`src/rtl/mmu_table_if.sv`:
```
// mmu_table_if: request, map-register and table-RAM pin bundle for mmu_table_ctrl
interface mmu_table_if;
    logic        lookup_req;
    logic [11:0] lookup_page;
    logic        lookup_ack;
    logic [15:0] lookup_frame;
    logic        upd_req;
    logic [15:0] upd_addr;
    logic [15:0] upd_data;
    logic        upd_ack;
    logic        cfg_we;
    logic [1:0]  cfg_addr;
    logic [7:0]  cfg_data;
    logic [3:0]  user_map;
    logic [7:0]  supervisor_map_1;
    logic [7:0]  supervisor_map_2;
    logic [15:0] tram_addr;
    logic [15:0] tram_wdata;
    logic        tram_drive;
    logic [15:0] tram_rdata;
    logic        tram_oe_n;
    logic        tram_we_n;
    modport slave (
        input  lookup_req, lookup_page, upd_req, upd_addr, upd_data,
               cfg_we, cfg_addr, cfg_data, tram_rdata,
        output lookup_ack, lookup_frame, upd_ack, user_map, supervisor_map_1,
               supervisor_map_2, tram_addr, tram_wdata, tram_drive, tram_oe_n, tram_we_n
    );
    modport master (
        output lookup_req, lookup_page, upd_req, upd_addr, upd_data,
               cfg_we, cfg_addr, cfg_data, tram_rdata,
        input  lookup_ack, lookup_frame, upd_ack, user_map, supervisor_map_1,
               supervisor_map_2, tram_addr, tram_wdata, tram_drive, tram_oe_n, tram_we_n
    );
endinterface

```
`src/rtl/mmu_table_ctrl.sv`:
```
// mmu_table_ctrl: shares the page-table SRAM between translation lookups and table updates, and holds the map registers
module mmu_table_ctrl #(
    parameter int RAM_WAIT = 1
) (
    input logic        clk,
    input logic        rst,
    mmu_table_if.slave bus
);
    typedef enum logic [2:0] {IDLE, LOOKUP, UPD_SETUP, UPD_WRITE, UPD_HOLD, ACK} state_t;
    localparam logic [2:0] W = 3'(RAM_WAIT);
    state_t state, state_nx;
    logic [2:0] cnt, cnt_nx;
    logic last_upd, grant_upd, grant_lookup;
    always_comb begin
        grant_upd = state == IDLE && bus.upd_req && (!bus.lookup_req || !last_upd);
        grant_lookup = state == IDLE && bus.lookup_req && !grant_upd;
        state_nx = state;
        cnt_nx = cnt - 3'd1;
        case (state)
            IDLE: begin
                state_nx = grant_upd ? UPD_SETUP : grant_lookup ? LOOKUP : IDLE;
                cnt_nx = W;
            end
            LOOKUP: state_nx = cnt == 3'd0 ? ACK : LOOKUP;
            UPD_SETUP: begin
                state_nx = UPD_WRITE;
                cnt_nx = W;
            end
            UPD_WRITE: state_nx = cnt == 3'd0 ? UPD_HOLD : UPD_WRITE;
            UPD_HOLD: state_nx = ACK;
            default: state_nx = IDLE;
        endcase
    end
    // last_upd doubles as the ack selector: it always names the access now in flight
    always_ff @(posedge clk or posedge rst) begin
        if (rst) begin
            state <= IDLE;
            cnt <= '0;
            last_upd <= 1'b1;
            bus.lookup_frame <= '0;
            bus.tram_addr <= '0;
            bus.tram_wdata <= '0;
            bus.user_map <= '0;
            bus.supervisor_map_1 <= '0;
            bus.supervisor_map_2 <= '0;
        end else begin
            state <= state_nx;
            cnt <= cnt_nx;
            if (grant_upd || grant_lookup) last_upd <= grant_upd;
            if (grant_lookup) bus.tram_addr <= {bus.user_map, bus.lookup_page};
            if (grant_upd) begin
                bus.tram_addr <= bus.upd_addr;
                bus.tram_wdata <= bus.upd_data;
            end
            if (state == LOOKUP && cnt == 3'd0) bus.lookup_frame <= bus.tram_rdata;
            if (bus.cfg_we && bus.cfg_addr == 2'd0) bus.user_map <= bus.cfg_data[3:0];
            if (bus.cfg_we && bus.cfg_addr == 2'd1) bus.supervisor_map_1 <= bus.cfg_data;
            if (bus.cfg_we && bus.cfg_addr == 2'd2) bus.supervisor_map_2 <= bus.cfg_data;
        end
    end
    // pin strobes decode straight from the state register so reset releases the bus at once
    assign bus.tram_oe_n = state != LOOKUP;
    assign bus.tram_we_n = state != UPD_WRITE;
    assign bus.tram_drive = state == UPD_SETUP || state == UPD_WRITE || state == UPD_HOLD;
    assign bus.lookup_ack = state == ACK && !last_upd;
    assign bus.upd_ack = state == ACK && last_upd;
endmodule

```
`src/flat_wrapper.sv`:
```
// flat-port wrapper written by rule: the top's interface ports become plain ports
module mmu_table_ctrl_flat 
#(
    parameter int RAM_WAIT = 1
)
  (clk, rst, bus_lookup_req, bus_lookup_page, bus_upd_req, bus_upd_addr, bus_upd_data, bus_cfg_we, bus_cfg_addr, bus_cfg_data, bus_tram_rdata, bus_lookup_ack, bus_lookup_frame, bus_upd_ack, bus_user_map, bus_supervisor_map_1, bus_supervisor_map_2, bus_tram_addr, bus_tram_wdata, bus_tram_drive, bus_tram_oe_n, bus_tram_we_n);
  mmu_table_if bus_i ();
  input logic clk;
  input logic rst;
  input wire logic [$bits(bus_i.lookup_req)-1:0] bus_lookup_req;
  input wire logic [$bits(bus_i.lookup_page)-1:0] bus_lookup_page;
  input wire logic [$bits(bus_i.upd_req)-1:0] bus_upd_req;
  input wire logic [$bits(bus_i.upd_addr)-1:0] bus_upd_addr;
  input wire logic [$bits(bus_i.upd_data)-1:0] bus_upd_data;
  input wire logic [$bits(bus_i.cfg_we)-1:0] bus_cfg_we;
  input wire logic [$bits(bus_i.cfg_addr)-1:0] bus_cfg_addr;
  input wire logic [$bits(bus_i.cfg_data)-1:0] bus_cfg_data;
  input wire logic [$bits(bus_i.tram_rdata)-1:0] bus_tram_rdata;
  output wire logic [$bits(bus_i.lookup_ack)-1:0] bus_lookup_ack;
  output wire logic [$bits(bus_i.lookup_frame)-1:0] bus_lookup_frame;
  output wire logic [$bits(bus_i.upd_ack)-1:0] bus_upd_ack;
  output wire logic [$bits(bus_i.user_map)-1:0] bus_user_map;
  output wire logic [$bits(bus_i.supervisor_map_1)-1:0] bus_supervisor_map_1;
  output wire logic [$bits(bus_i.supervisor_map_2)-1:0] bus_supervisor_map_2;
  output wire logic [$bits(bus_i.tram_addr)-1:0] bus_tram_addr;
  output wire logic [$bits(bus_i.tram_wdata)-1:0] bus_tram_wdata;
  output wire logic [$bits(bus_i.tram_drive)-1:0] bus_tram_drive;
  output wire logic [$bits(bus_i.tram_oe_n)-1:0] bus_tram_oe_n;
  output wire logic [$bits(bus_i.tram_we_n)-1:0] bus_tram_we_n;
  assign bus_i.lookup_req = bus_lookup_req;
  assign bus_i.lookup_page = bus_lookup_page;
  assign bus_i.upd_req = bus_upd_req;
  assign bus_i.upd_addr = bus_upd_addr;
  assign bus_i.upd_data = bus_upd_data;
  assign bus_i.cfg_we = bus_cfg_we;
  assign bus_i.cfg_addr = bus_cfg_addr;
  assign bus_i.cfg_data = bus_cfg_data;
  assign bus_i.tram_rdata = bus_tram_rdata;
  assign bus_lookup_ack = bus_i.lookup_ack;
  assign bus_lookup_frame = bus_i.lookup_frame;
  assign bus_upd_ack = bus_i.upd_ack;
  assign bus_user_map = bus_i.user_map;
  assign bus_supervisor_map_1 = bus_i.supervisor_map_1;
  assign bus_supervisor_map_2 = bus_i.supervisor_map_2;
  assign bus_tram_addr = bus_i.tram_addr;
  assign bus_tram_wdata = bus_i.tram_wdata;
  assign bus_tram_drive = bus_i.tram_drive;
  assign bus_tram_oe_n = bus_i.tram_oe_n;
  assign bus_tram_we_n = bus_i.tram_we_n;
  mmu_table_ctrl #(.RAM_WAIT(RAM_WAIT)) u_core (.clk(clk), .rst(rst), .bus(bus_i));
endmodule
```
`config.mk`:
```
export PLATFORM = ihp-sg13g2
export DESIGN_NAME = mmu_table_ctrl_flat
export DESIGN_NICKNAME = d
export VERILOG_FILES = /design/src/rtl/mmu_table_if.sv /design/src/rtl/mmu_table_ctrl.sv /design/src/flat_wrapper.sv
export SDC_FILE = /design/constraint.sdc
export NUM_CORES = 1
export LEC_CHECK = 0
export BUFFER_PORTS_ARGS = -buffer_cell sg13g2_buf_2
export CORE_ASPECT_RATIO = 0.5
export CORE_MARGIN = 35
export CORE_UTILIZATION = 43
export DETAILED_ROUTE_END_ITERATION = 6
export GPL_TIMING_DRIVEN = 0
export PLACE_DENSITY = 0.76
export SLEW_MARGIN = 5
export SYNTH_ARGS = -nofsm -noshare
export SYNTH_HDL_FRONTEND = slang
export SYNTH_SLANG_ARGS = --single-unit
```
`constraint.sdc`:
```
create_clock -name clk -period 1.6 [get_ports clk]
set_input_delay 0.08 -clock clk [delete_from_list [all_inputs] [get_ports clk]]
set_output_delay 0.08 -clock clk [all_outputs]
set_load 0.01 [all_outputs]
```
==> results of run 1 <==
==> kinds of logic after synthesis <==
| family | synth area share [%] |
|---|---|
| AO/OA/AOI/OAI | 8.08 |
| buffers and inverters | 5.00 |
| multiplexers | 15.6 |
| AND/OR/NAND/NOR | 5.26 |
| flip-flops | 65.8 |
| XOR/XNOR | 0.260 |
==> sequential cells by signal, indices dropped and copies added, names as in the netlist <==
signal / cells
u_core.bus.tram_wdata: 16
u_core.bus.supervisor_map_2: 8
u_core.bus.user_map: 4
u_core.bus.tram_addr: 16
u_core.last_upd: 1
u_core.cnt: 3
u_core.bus.lookup_frame: 16
u_core.bus.supervisor_map_1: 8
u_core.state: 3
==> layer usage <==
layer	GRT usage, %	part of all wire (%)	vias up
Metal5	0	0.046	-
Metal4	0.101	2.1	2
Metal3	7.85	32	70
Metal2	19.1	65	1330
Metal1	-	-	1367
==> power by group through the flow <==
stage | sequential [µW] | combinational, µW | clock, µW
finish | 3910 | 2050 | 2120
global route | 3950 | 2220 | 2220
CTS | 3900 | 2070 | 2140
detailed placement | 3910 | 1980 | 0
global placement | 3890 | 1880 | 0
floorplan | 4000 | 865 | 0
==> worst min path at each step <==
stage                                          end  slack (ns)  depth (start not counted)
after CTS                  u_core.bus.tram_addr[9]      0.0002                          3
after floorplan             u_core.bus.user_map[0]        0.18                          2
final                      u_core.bus.tram_addr[6]        0.01                          3
after detailed placement    u_core.bus.user_map[1]        0.26                          3
after global placement    u_core.bus.tram_addr[11]        0.26                          3
after global routing       u_core.bus.tram_addr[0]       0.002                          3
==> worst register-to-register path, stage delays in order (launching register included) <==
cell      delay, ns
dfrbpq_1       0.24
nor3_2         0.23
o21ai_1        0.10
buf_4          0.11
nand2b_2       0.19
buf_8          0.12
buf_1          0.15
o21ai_1        0.13
==> per-stage QoR <==
step / util, % / setup slack, ns
detailed placement: 58.2 / 0.223
finish: 72.4 / 0.200
floorplan: - / 0.00765
global route: 72.4 / 0.117
CTS: 72.3 / 0.215
global placement: 56.9 / -0.415
==> cells in the final DEF, fill, tap and decap left out, drive strengths merged <==
| master | n |
|---|---|
| buf | 199 |
| dfrbpq | 75 |
| dlygate4sd3 | 58 |
| mux2 | 48 |
| o21ai | 26 |
| inv | 25 |
| a22oi | 16 |
| nand2 | 9 |
| nor2 | 5 |
| nand2b | 4 |
| nand3b | 3 |
| a21oi | 3 |
| nor3 | 3 |
| and3 | 2 |
| nand3 | 2 |
| and2 | 2 |
| xor2 | 1 |
| a221oi | 1 |
| nor2b | 1 |
==> final cells by class <==
type,instances,area (µm²)
sequential,75,3670
fill,467,3350
timing repair buffer,227,2440
multi-input combinational,126,1630
clock buffer,17,749
buffer,13,171
inverter,20,109
clock inverter,5,27.2
==> cells in the mapped netlist <==
master | instances | area, µm²
a21oi_1 | 3 | 27.2
a221oi_1 | 1 | 14.5
a22oi_1 | 16 | 174
and2_1 | 2 | 18.1
and3_1 | 2 | 25.4
buf_1 | 4 | 29.0
buf_2 | 3 | 27.2
buf_4 | 3 | 43.5
buf_8 | 3 | 70.8
dfrbpq_1 | 75 | 3670
inv_1 | 20 | 109
mux2_1 | 48 | 871
nand2_1 | 9 | 65.3
nand2b_1 | 3 | 27.2
nand2b_2 | 1 | 14.5
nand3_1 | 2 | 18.1
nand3b_1 | 3 | 38.1
nor2_1 | 5 | 36.3
nor2b_1 | 1 | 9.07
nor3_1 | 1 | 9.07
nor3_2 | 2 | 32.7
o21ai_1 | 26 | 236
xor2_1 | 1 | 14.5
==> results.json, run 1 <==
{
  "start_kind": "flop",
  "dp.cells": 403,
  "syn_inst": 234,
  "tightest_slew_ns": 0.479,
  "synth_area_um2": 5580,
  "drv_cap": 0,
  "drv_slew": 0,
  "synth_cell_type_count": 23,
  "grt_start_max_net_pins": 17,
  "synth_fp_nets": 309,
  "gr-total-overflow": 0,
  "avgSynthCellArea_um2": 23.9,
  "seqPwrFrac_pct": 48.4,
  "p_switching_uw": 1890,
  "crit_start": "u_core.state[1]",
  "root_buffer": "buf_8",
  "fmax_mhz": 714,
  "antenna_found_initial": 0,
  "timing.rr.end": "u_core.bus.tram_addr[4]",
  "slew_headroom_pct": 80.9,
  "num_antenna_cells": 0,
  "clock_latency_ns": 0.29,
  "port_buffers": 147,
  "drtAntennaViolNets": 0,
  "remaining_drc_errors": 0,
  "slowest_delay_ns": 0.24,
  "hp-class": "input pin to flop",
  "clk_pin_slew_worst_paths_ns": 0.03,
  "cp.arrival_ns": 1.55,
  "rows": 20,
  "die_w_um": 231,
  "endpoint_kind": "flop",
  "ctsResizeCount": 0,
  "powerDensity_nw_per_um2": 918,
  "cts_setup_buffers": 0,
  "path_delay_family": "simple AND/OR/NAND/NOR gates",
  "yosysWarnings": 1,
  "crit_slowest_cell": "dfrbpq_1",
  "nWellTaps": 0,
  "p_int_uw": 6190,
  "fin_setup_tns_ns": 0,
  "crit_path_frequent_cell": "o21ai_1",
  "dr_wl_metal3_um": 5650,
  "r2r_cells": 7,
  "min_from": "bus_upd_addr[6]",
  "r2r-start": "u_core.state[1]",
  "drv_fanout": 1,
  "vias": 2769,
  "fin_hold_ws_ns": 0.0109,
  "leakage_uw": 0.310,
  "synth-seq-area-share_pct": 65.8,
  "first_global_vias": 2899,
  "grt_pass1_wl_um": 24200,
  "endpoint": "u_core.bus.tram_addr[4]",
  "dieHeight_um": 151,
  "drive_gt1_share_pct": 36.4,
  "wl_metal4_um": 373,
  "critPathMaxFanout": 8,
  "fin_crit_sh_pct": 87.5,
  "wire_per_inst_um": 36.1,
  "finalNonFillerCells": 483,
  "clkPwrFrac_pct": 26.3,
  "p_total_uw": 8080,
  "fin_area_um2": 8800,
  "peakVddDrop_mv": 12.7,
  "violations": "max-fanout violations",
  "finalNetCount": 555,
  "finalWirelength_um": 17500,
  "p_sw_share_pct": 23.4,
  "cts_made_buffers": 17,
  "cts.sinks": 75,
  "cp.depth": 7,
  "drt_first_pass_iters": 4,
  "cts_hold_buffers": 57,
  "start_util_pct": 45.9,
  "htreeDepth": 4,
  "placeableCoreArea_um2": 12200,
  "area_growth_pct": 57.6,
  "ios": 148,
  "fin_skew_ns": 0.00431,
  "cp_cell_sequence": "nor3_2 > o21ai_1 > buf_4 > nand2b_2 > buf_8 > buf_1 > o21ai_1",
  "cts_buffer_depth": 2,
  "path_buf_inv": 3,
  "p_comb_share_pct": 25.4,
  "yosys_register_bits": 75,
  "status": "finished, violations left",
  "finalSetupViolCount": 0,
  "rrSetupSlack_ns": 0.20,
  "rsz0062_at_grt": "no",
  "hold_viol_final": 0,
  "worstPathRequired_ns": 1.75,
  "viasPerCell": 5.73,
  "track_usage_pct": 6.41,
  "drt_iter0_drc": 184,
  "worstSetupPathType": "flop to flop",
  "metal2_length_um": 11400,
  "period_minus_slack_ns": 1.40,
  "dp_hpwl_um": 13400,
  "place_congestion": 0.549,
  "place_area_um2": 7080,
  "design.die.area_um2": 34800,
  "cts_tree": "done"
}
Power figures use the tool's default switching activity.
==> inputs of run 2 (changes only) <==
--- a/config.mk
+++ b/config.mk
@@ -6,12 +6,14 @@
 export NUM_CORES = 1
 export LEC_CHECK = 0
 export BUFFER_PORTS_ARGS = -buffer_cell sg13g2_buf_2
+export CELL_PAD_IN_SITES_DETAIL_PLACEMENT = 0
+export CELL_PAD_IN_SITES_GLOBAL_PLACEMENT = 1
 export CORE_ASPECT_RATIO = 0.5
 export CORE_MARGIN = 35
-export CORE_UTILIZATION = 43
+export CORE_UTILIZATION = 35
 export DETAILED_ROUTE_END_ITERATION = 6
 export GPL_TIMING_DRIVEN = 0
-export PLACE_DENSITY = 0.76
+export PLACE_DENSITY_LB_ADDON = 0.05
 export SLEW_MARGIN = 5
 export SYNTH_ARGS = -nofsm -noshare
 export SYNTH_HDL_FRONTEND = slang
==> run 2 against run 1 <==
  * The flow still finishes with violations (max-fanout violations)
  * Final area rose by 1.6%
  * Total power up 0.21%
  * Flip-flop and latch count did not move
  * Die area up 14%
  * Maximum frequency decreased by 7.0%
  * Critical path type unchanged
  * Critical endpoint is now u_core.bus.tram_addr[3]
  * Largest cell class unchanged
==> results.json, run 2 (same netlist as run 1, synthesis figures left out) <==
{
  "cts.sinks": 75,
  "nWellTaps": 0,
  "worstPathRequired_ns": 1.78,
  "finalNonFillerCells": 491,
  "finalNetCount": 563,
  "design.die.area_um2": 39600,
  "fin_skew_ns": 0.00309,
  "dp.cells": 402,
  "fin_setup_tns_ns": 0,
  "htreeDepth": 4,
  "dp_hpwl_um": 12900,
  "gr-total-overflow": 0,
  "drt_iter0_drc": 120,
  "drv_fanout": 1,
  "root_buffer": "buf_8",
  "placeableCoreArea_um2": 14800,
  "die_w_um": 249,
  "ios": 148,
  "drv_cap": 0,
  "area_growth_pct": 60.1,
  "port_buffers": 147,
  "cp.arrival_ns": 1.68,
  "powerDensity_nw_per_um2": 906,
  "track_usage_pct": 5.46,
  "hp-class": "input pin to flop",
  "dieHeight_um": 159,
  "layout.area.seq_um2": 3670,
  "num_antenna_cells": 0,
  "peakVddDrop_mv": 14.3,
  "grt_start_max_net_pins": 17,
  "period_minus_slack_ns": 1.51,
  "final_common_cell": "buf_2",
  "clock_latency_ns": 0.29,
  "status": "finished, violations left",
  "cts_made_buffers": 17,
  "fin_crit_sh_pct": 94.1,
  "cts_buffer_depth": 2,
  "rows": 22,
  "first_global_vias": 2797,
  "cts_setup_buffers": 0,
  "cts_tree": "done",
  "slowest_delay_ns": 0.37,
  "fill_cells": 714,
  "violations": "max-fanout violations",
  "fmax_mhz": 664,
  "worstSetupPathType": "flop to flop",
  "drt_first_pass_iters": 4,
  "leakage_uw": 0.464,
  "antenna_found_initial": 0,
  "tightest_slew_ns": 0.485,
  "finalWorstSetupSlack_ns": 0.0946,
  "multi_input_area_um2": 1630,
  "critPathMaxFanout": 8,
  "rsz0062_at_grt": "no",
  "viasPerCell": 5.37,
  "drtAntennaViolNets": 0,
  "crit_path_frequent_cell": "o21ai_1",
  "final_cell_mix": "buf_2 (150), dfrbpq_1 (75), dlygate4sd3_1 (67)",
  "vias": 2635,
  "cp_cell_sequence": "nor3_2 > o21ai_1 > buf_4 > nand2b_2 > buf_8 > o21ai_1 > dlygate4sd3_1",
  "grt_pass1_wl_um": 23200,
  "hold_viol_final": 0,
  "clk_pin_slew_worst_paths_ns": 0.03,
  "start_kind": "flop",
  "drv_slew": 0,
  "crit_slowest_cell": "dlygate4sd3_1",
  "remaining_drc_errors": 0,
  "reg_top3": "u_core.bus.lookup_frame: 16 flops, u_core.bus.tram_addr: 16 flops, u_core.bus.tram_wdata: 16 flops",
  "wire_per_inst_um": 34.0,
  "finalWirelength_um": 16700,
  "slew_headroom_pct": 80.7,
  "place_congestion": 0.549,
  "dp_slack_ns": 0.213,
  "finalSetupViolCount": 0,
  "start_util_pct": 37.6,
  "endpoint_kind": "flop",
  "drive_gt1_share_pct": 35.8
}
run 2: cell type report:
class                           count  share of cell area [%]
Buffer                             13                    1.91
Clock buffer                       17                    8.38
Clock inverter                      5                   0.304
Inverter                           20                    1.22
Multi-Input combinational cell    126                    18.2
Sequential cell                    75                    41.1
Timing Repair Buffer              235                    28.9
run 2: worst max-delay path: cells and delay by family, from the launching register on:
| kind | cells | cell delay (ns) |
|---|---|---|
| simple gates | 2 | 0.39 |
| compound gates | 2 | 0.16 |
| buf+inv | 3 | 0.60 |
| flops | 1 | 0.24 |
run 2: metal layers:
layer   wire [µm]  vias up  GRT usage, %
Metal1          -     1387             -
Metal2      10400     1206          15.2
Metal3       6100       42          7.39
Metal4        189        0             0
Metal5          0        -             0
run 2: power by group:
group          internal [µW]  switching, µW
registers               3610            278
logic                   1130            955
clock network           1500            627
total                   6240           1860
run 2: what timing repair did:
item | 4_1_cts | 5_1_grt
gates resized for setup | 0 | 0
hold buffers | 67 | 0
endpoints found under the hold margin | 69 | 0
run 2: metrics by stage:
stage	hold WS [ns]	utilization (%)	power [µW]	cell area [µm²]
after floorplan	0.176	-	4870	5580
after global placement	0.256	46.6	5800	6920
after detailed placement	0.260	47.6	5870	7070
after CTS	0.000210	60.2	8170	8940
after global routing	0.00999	60.2	8460	8940
final	0.0103	60.2	8100	8940
run 2: worst paths after layout:
check,start,to,slack (ns),depth (start not counted)
setup / recovery,u_core.state[1],u_core.bus.tram_addr[3],0.09,7
min in group asynchronous,rst,u_core.bus.user_map[0],0.34,4
hold / removal,bus_upd_req,u_core.state[1],0.01,3
setup reg to reg,u_core.state[1],u_core.bus.tram_addr[3],0.09,7
hold reg to reg,u_core.last_upd,u_core.last_upd,0.31,2
max in group asynchronous,rst,u_core.bus.tram_wdata[4],0.89,5
==> inputs of run 3 (changes only) <==
--- a/config.mk
+++ b/config.mk
@@ -13,7 +13,7 @@
 export CORE_UTILIZATION = 35
 export DETAILED_ROUTE_END_ITERATION = 6
 export GPL_TIMING_DRIVEN = 0
-export PLACE_DENSITY_LB_ADDON = 0.05
+export PLACE_DENSITY_LB_ADDON = 0.1
 export SLEW_MARGIN = 5
 export SYNTH_ARGS = -nofsm -noshare
 export SYNTH_HDL_FRONTEND = slang
==> run 3 against run 2 <==
  * The flow still finishes with violations (max-fanout violations)
  * Maximum frequency is 3.1% higher
  * Total power decreased by 0.38%
  * Final cell count did not move
  * Routed wire length hardly changed
  * First-iteration DRC count increased by 3.3%
  * Hold slack lost 0.0027 ns
  * Critical path type unchanged
  * Critical endpoint is now u_core.bus.tram_addr[8]
  * Largest cell class unchanged
  * Register-to-register slack improved by 0.05 ns
  * Highest routed layer unchanged
  * Global-route usage hardly changed
==> results.json, run 3 (same netlist as run 1, synthesis figures left out) <==
{
  "period_minus_slack_ns": 1.46,
  "drtAntennaViolNets": 0,
  "placeableCoreArea_um2": 14800,
  "clkPwrFrac_pct": 26.3,
  "endpoint_kind": "flop",
  "cts.sinks": 75,
  "dieHeight_um": 159,
  "track_usage_pct": 5.45,
  "gr-total-overflow": 0,
  "start_kind": "flop",
  "slew_headroom_pct": 76.4,
  "area_growth_pct": 59.3,
  "ctsResizeCount": 0,
  "drv_fanout": 1,
  "design.die.area_um2": 39600,
  "fin_crit_sh_pct": 91.3,
  "metal2_length_um": 10300,
  "leakage_uw": 0.461,
  "fin_area_um2": 8900,
  "fmax_mhz": 685,
  "powerDensity_nw_per_um2": 907,
  "place_area_um2": 7070,
  "htreeDepth": 4,
  "final_util_pct": 59.9,
  "fin_skew_ns": 0.00508,
  "cts_tree": "done",
  "wl_metal4_um": 225,
  "grt_pass1_wl_um": 23300,
  "drv_slew": 0,
  "rows": 22,
  "rrSetupSlack_ns": 0.14,
  "tightest_slew_ns": 0.591,
  "p_comb_share_pct": 25.6,
  "p_total_uw": 8070,
  "final_cell_mix": "buf_2 (150), dfrbpq_1 (75), dlygate4sd3_1 (62)",
  "die_w_um": 249,
  "first_global_vias": 2814,
  "drive_gt1_share_pct": 35.8,
  "place_congestion": 0.544,
  "p_switching_uw": 1840,
  "finalNonFillerCells": 491,
  "vias": 2616,
  "num_antenna_cells": 0,
  "drt_iter0_drc": 124,
  "wire_per_inst_um": 34.0,
  "peakVddDrop_mv": 8.30,
  "clock_latency_ns": 0.29,
  "root_buffer": "buf_8",
  "hold_viol_final": 0,
  "cts_made_buffers": 17,
  "finalNetCount": 563,
  "ios": 148,
  "reg_top3": "u_core.bus.lookup_frame: 16 flops, u_core.bus.tram_addr: 16 flops, u_core.bus.tram_wdata: 16 flops",
  "nWellTaps": 0,
  "worstPathRequired_ns": 1.77,
  "hp-class": "input pin to flop",
  "grt_start_max_net_pins": 17,
  "drt_first_pass_iters": 4,
  "status": "finished, violations left",
  "finalWirelength_um": 16700,
  "drv_cap": 0,
  "fin_setup_tns_ns": 0,
  "finalSetupViolCount": 0,
  "clk_pin_slew_worst_paths_ns": 0.03,
  "final_common_cell": "buf_2",
  "dp.cells": 402,
  "start_util_pct": 37.6,
  "p_int_uw": 6230,
  "cp.arrival_ns": 1.63,
  "viasPerCell": 5.33,
  "cts_buffer_depth": 2,
  "fill_cells": 733,
  "violations": "max-fanout violations",
  "dp_hpwl_um": 13300,
  "antenna_found_initial": 0,
  "seqPwrFrac_pct": 48.1,
  "port_buffers": 147,
  "worstSetupPathType": "flop to flop",
  "p_sw_share_pct": 22.8,
  "dr_wl_metal3_um": 6200,
  "critPathMaxFanout": 8,
  "remaining_drc_errors": 0
}
## run 3: changes by cell type in the layout (fill, tap and decap cells not counted)
cell | previous run | this run
dlygate4sd3_1 | 67 | 62
buf_1 | 25 | 30
## run 3: cell type report
type,count,area (µm²),area share [%]
timing repair buffer,235,2530,28.5
multi-input combinational,126,1630,18.3
buffer,13,171,1.92
clock buffer,17,749,8.42
sequential,75,3670,41.3
clock inverter,5,27.2,0.306
inverter,20,109,1.22
## run 3: per-stage QoR
step           hold WS (ns)  setup slack [ns]
2_1_floorplan         0.176           0.00765
3_3_place_gp          0.256            -0.512
3_5_place_dp          0.262             0.151
4_1_cts            0.000630            0.0352
5_1_grt             0.00956          -0.00153
6_report            0.00753             0.140
## run 3: worst paths after layout
check                                       start                        to  cells after the start
max                               u_core.state[1]   u_core.bus.tram_addr[8]                      7
min                              bus_upd_addr[15]  u_core.bus.tram_addr[15]                      3
max reg2reg                       u_core.state[1]   u_core.bus.tram_addr[8]                      7
min reg2reg                u_core.bus.user_map[1]    u_core.bus.user_map[1]                      2
max in group asynchronous                     rst  u_core.bus.tram_wdata[5]                      5
min in group asynchronous                     rst   u_core.bus.tram_addr[2]                      4
## run 3: power by group through the flow
stage | Clock, µW | Combinational, µW | Sequential, µW
floorplan | 0 | 865 | 4000
global placement | 0 | 1920 | 3880
detailed placement | 0 | 1980 | 3900
CTS | 2160 | 2100 | 3890
global route | 2230 | 2270 | 3940
finish | 2120 | 2070 | 3880
## run 3: layer usage
| layer | share of wire, % | vias to the layer above | global-route usage, % |
|---|---|---|---|
| Metal5 | 0 | - | 0 |
| Metal4 | 1.3 | 0 | 0 |
| Metal3 | 37 | 30 | 7.56 |
| Metal2 | 62 | 1201 | 15.0 |
| Metal1 | - | 1385 | - |
## run 3: critical path: stages, from the launching register on
cell           delay [ns]
dfrbpq_1             0.24
nor3_2               0.20
and3_1               0.17
buf_2                0.13
buf_4                0.12
a22oi_1              0.07
o21ai_1              0.04
dlygate4sd3_1        0.37
## run 3: what timing repair did
action / in CTS / in global routing
endpoints found under the setup margin: 0 / 1
hold buffers: 62 / 0
setup buffers: 0 / 5
hold endpoints to repair: 67 / 0
